===== src/rtl/packet_buffer_reader.sv =====
// Read-side controller for the dual-port packet buffer.
// It accepts (address, length) descriptors and streams the words out through a 2-entry skid FIFO.
module packet_buffer_reader #(
  parameter int MEM_SIZE   = 1024,
  parameter int DATA_WIDTH = 16,
  parameter int LEN_WIDTH  = 8,
  localparam int AW        = $clog2(MEM_SIZE)
) (
  input  logic                  clk,
  input  logic                  reset,
  input  logic                  desc_valid,
  output logic                  desc_ready,
  input  logic [AW-1:0]         desc_addr,
  input  logic [LEN_WIDTH-1:0]  desc_len,
  output logic [AW-1:0]         mem_addr,
  output logic                  mem_re,
  input  logic [DATA_WIDTH-1:0] mem_q,
  output logic                  out_valid,
  input  logic                  out_ready,
  output logic [DATA_WIDTH-1:0] out_data,
  output logic                  out_first,
  output logic                  out_last
);

  typedef enum logic [1:0] {IDLE, READ, DRAIN} state_t;

  state_t                state_q, state_d;
  logic [AW-1:0]         ptr_q;
  logic [AW-1:0]         last_addr_q;
  logic [LEN_WIDTH-1:0]  rem_issue_q;
  logic [LEN_WIDTH-1:0]  rem_out_q;
  logic                  first_q;
  logic                  inflight_q;
  logic [DATA_WIDTH-1:0] fifo_q [2];
  logic                  head_q;
  logic [1:0]            count_q;

  logic accept;
  logic xfer;
  logic issue;
  logic wr_idx;

  assign desc_ready = (state_q == IDLE) && !reset;
  assign accept     = desc_valid && desc_ready;
  assign out_valid  = (count_q != 2'd0);
  assign xfer       = out_valid && out_ready;
  // A transfer this cycle frees a slot, so a full FIFO may still issue.
  assign issue      = !reset && (state_q == READ) &&
                      (((count_q + {1'b0, inflight_q}) < 2'd2) || xfer);
  assign mem_re     = issue;
  assign mem_addr   = issue ? ptr_q : last_addr_q;
  assign wr_idx     = head_q ^ count_q[0];

  assign out_data   = fifo_q[head_q];
  assign out_first  = out_valid && first_q;
  assign out_last   = out_valid && (rem_out_q == LEN_WIDTH'(1));

  always_comb begin
    state_d = state_q;
    case (state_q)
      IDLE:    if (accept && (desc_len != '0)) state_d = READ;
      READ:    if (issue && (rem_issue_q == LEN_WIDTH'(1))) state_d = DRAIN;
      DRAIN:   if (xfer && (rem_out_q == LEN_WIDTH'(1))) state_d = IDLE;
      default: state_d = IDLE;
    endcase
  end

  always_ff @(posedge clk) begin
    if (reset) begin
      state_q     <= IDLE;
      ptr_q       <= '0;
      last_addr_q <= '0;
      rem_issue_q <= '0;
      rem_out_q   <= '0;
      first_q     <= 1'b0;
      inflight_q  <= 1'b0;
      head_q      <= 1'b0;
      count_q     <= 2'd0;
      for (int i = 0; i < 2; i++) fifo_q[i] <= '0;
    end else begin
      state_q    <= state_d;
      inflight_q <= issue;
      if (issue) begin
        ptr_q       <= ptr_q + AW'(1);
        last_addr_q <= ptr_q;
        rem_issue_q <= rem_issue_q - LEN_WIDTH'(1);
      end
      if (xfer) begin
        rem_out_q <= rem_out_q - LEN_WIDTH'(1);
        first_q   <= 1'b0;
        head_q    <= ~head_q;
      end
      if (accept && (desc_len != '0)) begin
        ptr_q       <= desc_addr;
        rem_issue_q <= desc_len;
        rem_out_q   <= desc_len;
        first_q     <= 1'b1;
      end
      // Read data lands one cycle after its mem_re.
      if (inflight_q) fifo_q[wr_idx] <= mem_q;
      count_q <= count_q + {1'b0, inflight_q} - {1'b0, xfer};
    end
  end

  a_no_overflow: assert property (@(posedge clk) disable iff (reset)
    !(inflight_q && !xfer && (count_q == 2'd2)));

endmodule

===== config.mk =====
export PLATFORM = ihp-sg13g2
export DESIGN_NAME = packet_buffer_reader
export DESIGN_NICKNAME = d
export VERILOG_FILES = /design/src/rtl/packet_buffer_reader.sv
export SDC_FILE = /design/constraint.sdc
export NUM_CORES = 1
export LEC_CHECK = 0
export BUFFER_PORTS_ARGS = -buffer_cell sg13g2_buf_2
export CORE_MARGIN = 25
export CORE_UTILIZATION = 45
export DETAILED_ROUTE_END_ITERATION = 8
export GPL_TIMING_DRIVEN = 0
export PLACE_DENSITY = 0.73
export REMOVE_ABC_BUFFERS = 1
export SETUP_SLACK_MARGIN = 0.02
export SLEW_MARGIN = 20
export SYNTH_ARGS = -nofsm -noshare
export SYNTH_HDL_FRONTEND = slang
export SYNTH_SLANG_ARGS = --single-unit

===== constraint.sdc =====
create_clock -name clk -period 1.6 [get_ports clk]
set_clock_uncertainty 0.05 [all_clocks]
set_input_delay 0.16 -clock clk [delete_from_list [all_inputs] [get_ports clk]]
set_output_delay 0.16 -clock clk [all_outputs]
set_load 0.01 [all_outputs]

==> impl_metrics.ini, run 1 <==
[status]
outcome = finished with violations
violations = max-fanout violations

[final_layout]
layout_commonest_cell = tiehi
area_growth_pct = 33.32
fillers = 803
antenna_cells = 0
drive_gt1_share_pct = 18.09
final_util_pct = 61.28
fin_nets = 644
layout_common_cells = tiehi (76), dfrbpq_1 (72), buf_2 (69), mux2_1 (59), buf_1 (54)

[yosys]
syn_avg_cell_area_um2 = 19.08
synth_comb_area_leader = simple AND/OR/NAND/NOR gates
synthMuxAreaShare_pct = 15.93
synth-simple-area-share_pct = 17.09
synth_cells = 378
synth-seq-cells = 76
synth-xor-area-share_pct = 3.825
synth_seq_area_share_pct = 51.64
netlist_area_mm2 = 0.007210
ys_types = 34
yosysWarnings = 1
synth-compound-area-share_pct = 7.019

[worst_setup_path]
crit_arrival_ns = 1.36
crit_path_frequent_cell = buf_8
crit_chain = buf_2, buf_1, buf_2, nor2_2, nand2_2, buf_8, buf_16, nor2_2, buf_8, buf_16, mux2_2, buf_8
slowest_delay_ns = 0.19
startpoint_type = primary input
end_kind = output port
cp.required_ns = 1.39
reg2reg_slack_ns = 0.15
slowest_stage = mux2_2
ff2ff_path_depth = 9
worst-setup-path-type = primary input to output port
r2r_start = state_q[1]$_SDFFE_PP0P_
crit_fanout = 8
r2r-end = ptr_q[3]$_SDFFE_PP0P_

[sta]
drv_fanout = 1
min_period_ns = 1.565
period_share_pct = 97.81
holdWs_ns = 0.01253
setup_viol = 0
hold_viol = 0
rsz0062_at_grt = yes
slew_headroom_pct = 89.63
fmax_ghz = 0.6390
final_max_slew_viol_count = 0
tightest_slew_ns = 0.2601

[global_routing]
antenna_found_initial = 0
grt_overflow = 0
grtUsageTotal_pct = 6.085
grt_max_degree = 17
grt_pass1_wl_mm = 21.56
grt_pass1_vias = 3332

[clock_tree]
clk_latency_ns = 0.33
root_buffer = buf_4
cts_sinks = 76
tritoncts = done
cts-buffers-inserted = 17
clockBufferDepth = 2
clkTransAtPathRegs_ns = 0.03
cts-htree-levels = 4

[routing]
route.vias.total = 3259
vias_per_cell = 5.360
ant_nets = 0
detail_route.iter0.violations = 244
wl_per_cell_um = 22.94
dr.pass1.iters = 4
drc = 0
drt_wl_total_mm = 13.95

[pwr]
power.total_uw = 4433
vdd_drop_max_uv = 7618
leakage_uw = 0.4421
power_density_mw_per_mm2 = 461.2

[floorplan]
std_cell_rows = 33
taps = 0
io_pins = 69
dieWidth_um = 176.6
initial_core_util_pct = 45.96
core_area_mm2 = 0.01569
dieArea_mm2 = 0.03118
fp.dieH_um = 176.6

[hold_path]
min_from = desc_len[2]
holdPathStages = 3
hold_end = rem_out_q[2]$_SDFFE_PP0P_
min_path_type = primary input to register

[place]
detailed_place_hpwl_mm = 10.30
portBuffers = 68
finalWeightedCongestion = 0.4923

[job]
maxCapViolations = 0
layout make-up:
class,count,area [µm²],share of cell area (%)
Inverter,9,48.99,0.5096
Sequential cell,76,3730,38.81
Tie cell,76,551.6,5.738
Timing Repair Buffer,158,1684,17.52
Multi-Input combinational cell,268,3184,33.13
Clock buffer,17,391.9,4.077
Clock inverter,4,21.77,0.2265
repair_timing:
action / in CTS / in global routing
setup buffers: 16 / 16
cloned: 0 / 0
hold buffers: 28 / 0
gates resized for setup: 27 / 8
hold endpoints to repair: 45 / 0
setup endpoints to repair: 24 / 17
pin swaps: 2 / 3
synthesized netlist by cell type (all sizes together):
library cell | n | area (µm²)
a22oi | 4 | 43.39
mux2 | 63 | 1149
nor4 | 11 | 130.6
a21oi | 24 | 217.7
a21o | 1 | 12.70
or3 | 2 | 25.40
a221oi | 1 | 14.52
nor2b | 41 | 372.0
nor2 | 13 | 97.98
nor3 | 14 | 141.5
tiehi | 1 | 7.258
nand2b | 5 | 45.36
o21ai | 24 | 217.7
or2 | 4 | 36.29
buf | 24 | 268.5
xor2 | 2 | 29.03
and2 | 16 | 145.2
nand3b | 3 | 38.10
nand3 | 4 | 36.29
nand4 | 2 | 21.77
and4 | 2 | 29.03
nand2 | 15 | 112.5
inv | 9 | 48.99
xnor2 | 17 | 246.8
dfrbpq | 76 | 3723
cells by family (layout without fill, tap and decap cells):
family	count (synthesis)	count (layout)
and+or+nand+nor	132	132
other	1	76
xor gates and xnor gates	19	19
DFF	76	76
muxes	63	63
AOI/OAI and AO/OA	54	54
buffers and inverters	33	188
sequential cells by signal, indices dropped and copies added (netlist names), named ones only:
| signal | count |
|---|---|
| fifo_q | 32 |
| last_addr_q | 10 |
| state_q | 2 |
| inflight_q | 1 |
| first_q | 1 |
| rem_issue_q | 8 |
| rem_out_q | 8 |
| ptr_q | 10 |
| count_q | 2 |
| head_q | 1 |
per-layer routing:
| metal | GRT usage [%] | wire length, µm | up-vias |
|---|---|---|---|
| Metal5 | 0 | 0 | - |
| Metal4 | 0 | 339 | 0 |
| Metal3 | 8.881 | 5501 | 61 |
| Metal2 | 16.31 | 8105 | 1449 |
| Metal1 | - | - | 1749 |
through the flow:
step	TNS, ns	setup slack, ns	area (µm²)	std cells
6_report	0	0.03496	9613	608
5_1_grt	-0.09091	-0.02700	9613	608
4_1_cts	-0.1933	-0.03367	9502	594
3_5_place_dp	-13.21	-0.7031	8335	529
3_3_place_gp	-27.63	-0.6211	8103	497
2_1_floorplan	0	0.1119	7486	429
report_power, final:
part	internal [µW]	switching, µW	total [µW]
clock network	759	496	1260
registers	2690	43.4	2730
logic	235	208	442
critical path, delay by kind of cell:
family,cells,cell delay [ns]
muxes,1,0.19
and+or+nand+nor,3,0.24
buffers and inverters,8,0.76
worst max-delay path by stage:
stage | start | endpoint | slack, ns | depth (start not counted)
2_1_floorplan | state_q[1]$_SDFFE_PP0P_ | rem_issue_q[3]$_SDFFE_PP0P_ | 0.11 | 5
3_3_place_gp | reset | mem_addr[6] | -0.62 | 6
3_5_place_dp | reset | mem_addr[6] | -0.70 | 12
4_1_cts | count_q[1]$_SDFF_PP0_ | mem_addr[6] | -0.03 | 9
5_1_grt | state_q[1]$_SDFFE_PP0P_ | mem_addr[7] | -0.03 | 9
6_report | reset | mem_addr[7] | 0.03 | 12
(Power assumes the default switching activity.)
==> run 2, diff against run 1 <==
--- a/config.mk
+++ b/config.mk
@@ -8,9 +8,10 @@
 export BUFFER_PORTS_ARGS = -buffer_cell sg13g2_buf_2
 export CORE_MARGIN = 25
 export CORE_UTILIZATION = 45
+export CTS_BUF_LIST = sg13g2_buf_8 sg13g2_buf_16
 export DETAILED_ROUTE_END_ITERATION = 8
 export GPL_TIMING_DRIVEN = 0
-export PLACE_DENSITY = 0.73
+export PLACE_DENSITY = 0.67
 export REMOVE_ABC_BUFFERS = 1
 export SETUP_SLACK_MARGIN = 0.02
 export SLEW_MARGIN = 20
==> run 2 against run 1 <==
Against the previous run:
- the run still ends with max-fanout violations unresolved
- core utilization down 0.058 points
- worst setup slack better by 0.029 ns
- critical path depth down 4
- flip-flop and latch count unchanged
- worst hold slack better by 0.010 ns
- sequential power about the same
- power up 19%
- clock power up 69%
- cell area about the same
- via count down 4.4%
- clock-buffer cell count unchanged
- critical path type is now register to output port
==> impl_metrics.ini, run 2 (synthesis gave the netlist of run 1 again) <==
[routing]
detail_route.iter0.violations = 146
drc = 0
metal3_wirelength_mm = 5.400
dr.pass1.iters = 4
wl_metal2_mm = 8.154
dr_wl_metal4_um = 185
drt_wl_total_mm = 13.74
ant_nets = 0
wl_per_cell_um = 23.57
routed.top_layer = Metal4
vias_per_cell = 5.341
route.vias.total = 3114

[worst_setup_path]
crit_fanout = 8
crit_arrival_ns = 1.33
crit_chain = nor2_1, nand2_2, buf_4, nor2_2, buf_8, buf_1, mux2_1, buf_2
r2r-end = fifo_q[0][4]$_SDFFCE_PN0P_
ff2ff_path_depth = 6
end_kind = output port
cp-startpoint = state_q[1]$_SDFFE_PP0P_
slowest_delay_ns = 0.19
reg2reg_slack_ns = 0.14
worstSetupPathDepth = 8
startpoint_type = register
worst-setup-path-type = register to output port
slowest_stage = dfrbpq_1
cp_top_family = buffers and inverters
cp_num_buf_inv = 4
cp.required_ns = 1.39
r2r_start = count_q[0]$_SDFF_PP0_
critical_path.endpoint = mem_addr[3]

[sta]
slew_headroom_pct = 89.12
period_share_pct = 95.98
hold_viol = 0
fmax_ghz = 0.6512
drv_fanout = 1
final_max_slew_viol_count = 0
setup_ws_ns = 0.06435
tightest_slew_ns = 0.2727
min_period_ns = 1.536
rsz0062_at_grt = yes
setup_viol = 0

[floorplan]
std_cell_rows = 33
initial_core_util_pct = 45.96
taps = 0
io_pins = 69
dieWidth_um = 176.6
dieArea_mm2 = 0.03118
core_area_mm2 = 0.01569
fp.dieH_um = 176.6

[final_layout]
area_growth_pct = 33.19
fillers = 811
drive_gt1_share_pct = 17.84
seq_area_mm2 = 0.003729
largest_registers = fifo_q: 32 flops, last_addr_q: 10 flops, ptr_q: 10 flops
fin_nets = 619
layout_common_cells = tiehi (76), dfrbpq_1 (73), buf_2 (68), mux2_1 (59), buf_1 (44)
antenna_cells = 0
multi_input_comb_area_mm2 = 0.003168
largest_reg_flops = 32
layout_commonest_cell = tiehi
max_flop_register = fifo_q

[pwr]
power.share.clock_pct = 40.4
power.total_uw = 5276
netSwitchingFraction_pct = 16.53
seq_power_share_pct = 51.9
power_density_mw_per_mm2 = 549.4
leakage_uw = 0.4445
comb_power_share_pct = 7.7
power.net_switching_uw = 872.3
vdd_drop_max_uv = 11080
p_int_uw = 4403

[clock_tree]
tritoncts = done
cts-htree-levels = 4
cts-buffers-inserted = 17
clockBufferDepth = 2
root_buffer = buf_8
clk_latency_ns = 0.29
clkTransAtPathRegs_ns = 0.03
cts_sinks = 76

[job]
maxCapViolations = 0

[status]
outcome = finished with violations
violations = max-fanout violations

[place]
finalWeightedCongestion = 0.4960
detailed_place_hpwl_mm = 10.23
pre_cts_ws_ns = -0.4077
portBuffers = 68

[global_routing]
antenna_found_initial = 0
grt_pass1_vias = 3268
grt_max_degree = 17
grtUsageTotal_pct = 5.993
grt_overflow = 0
grt_pass1_wl_mm = 21.04

[hold_path]
holdPathStages = 2
min_path_type = primary input to register
## run 2: changes by cell type in the layout (fill, tap and decap cells not counted), moves of 10 or more
cell / before / now
buf_1: 54 / 44
buf_8: 21 / 5
buf_16: 2 / 17
dlygate4sd3_1: 28 / 15
## run 2: stage by stage
| step | util [%] | TNS, ns | hold WS (ns) | area [µm²] | instances |
|---|---|---|---|---|---|
| final | 61.22 | 0 | 0.02250 | 9604 | 583 |
| after detailed placement | 53.18 | -5.594 | 0.2363 | 8343 | 530 |
| after global routing | 61.22 | -0.09832 | 0.0002336 | 9604 | 583 |
| after global placement | 51.65 | -29.48 | 0.2322 | 8103 | 497 |
| after floorplan | - | 0 | 0.1627 | 7486 | 429 |
| after CTS | 59.39 | 0 | 0.001968 | 9317 | 563 |
## run 2: timing repair
item | CTS | global route
hold endpoints to repair | 4 | 17
resized for setup | 16 | 4
hold buffers | 4 | 11
endpoints found under the setup margin | 20 | 9
pin swaps | 1 | 1
setup buffers | 8 | 9
gates cloned | 0 | 0
## run 2: power groups by stage
stage / Clock (µW) / Combinational (µW) / Sequential [µW]
after floorplan: 0 / 223 / 2760
after global placement: 0 / 331 / 2770
after detailed placement: 0 / 359 / 2760
after CTS: 2170 / 383 / 2740
after global routing: 2240 / 452 / 2750
final: 2130 / 408 / 2740
## run 2: how the worst min path moves through the flow
stage | to | start
after floorplan | rem_issue_q[0]$_SDFFE_PP0P_ | reset
after global placement | first_q$_SDFFE_PP0P_ | first_q$_SDFFE_PP0P_
after detailed placement | first_q$_SDFFE_PP0P_ | first_q$_SDFFE_PP0P_
after CTS | fifo_q[0][3]$_SDFFCE_PN0P_ | mem_q[3]
after global routing | fifo_q[0][5]$_SDFFCE_PN0P_ | mem_q[5]
final | fifo_q[1][0]$_SDFFCE_PN0P_ | mem_q[0]
## run 2: routing by layer
layer / global-route usage, % / vias up
Metal4: 0 / 0
Metal5: 0 / -
Metal2: 15.59 / 1361
Metal1: - / 1705
Metal3: 9.115 / 48
## run 2: cell type report
cell class	instances	share of cell area, %
Tie cell	76	5.743
Clock inverter	4	0.2267
Timing Repair Buffer	133	13.91
Inverter	9	0.5101
Sequential cell	76	38.82
Clock buffer	17	7.803
Multi-Input combinational cell	268	32.99
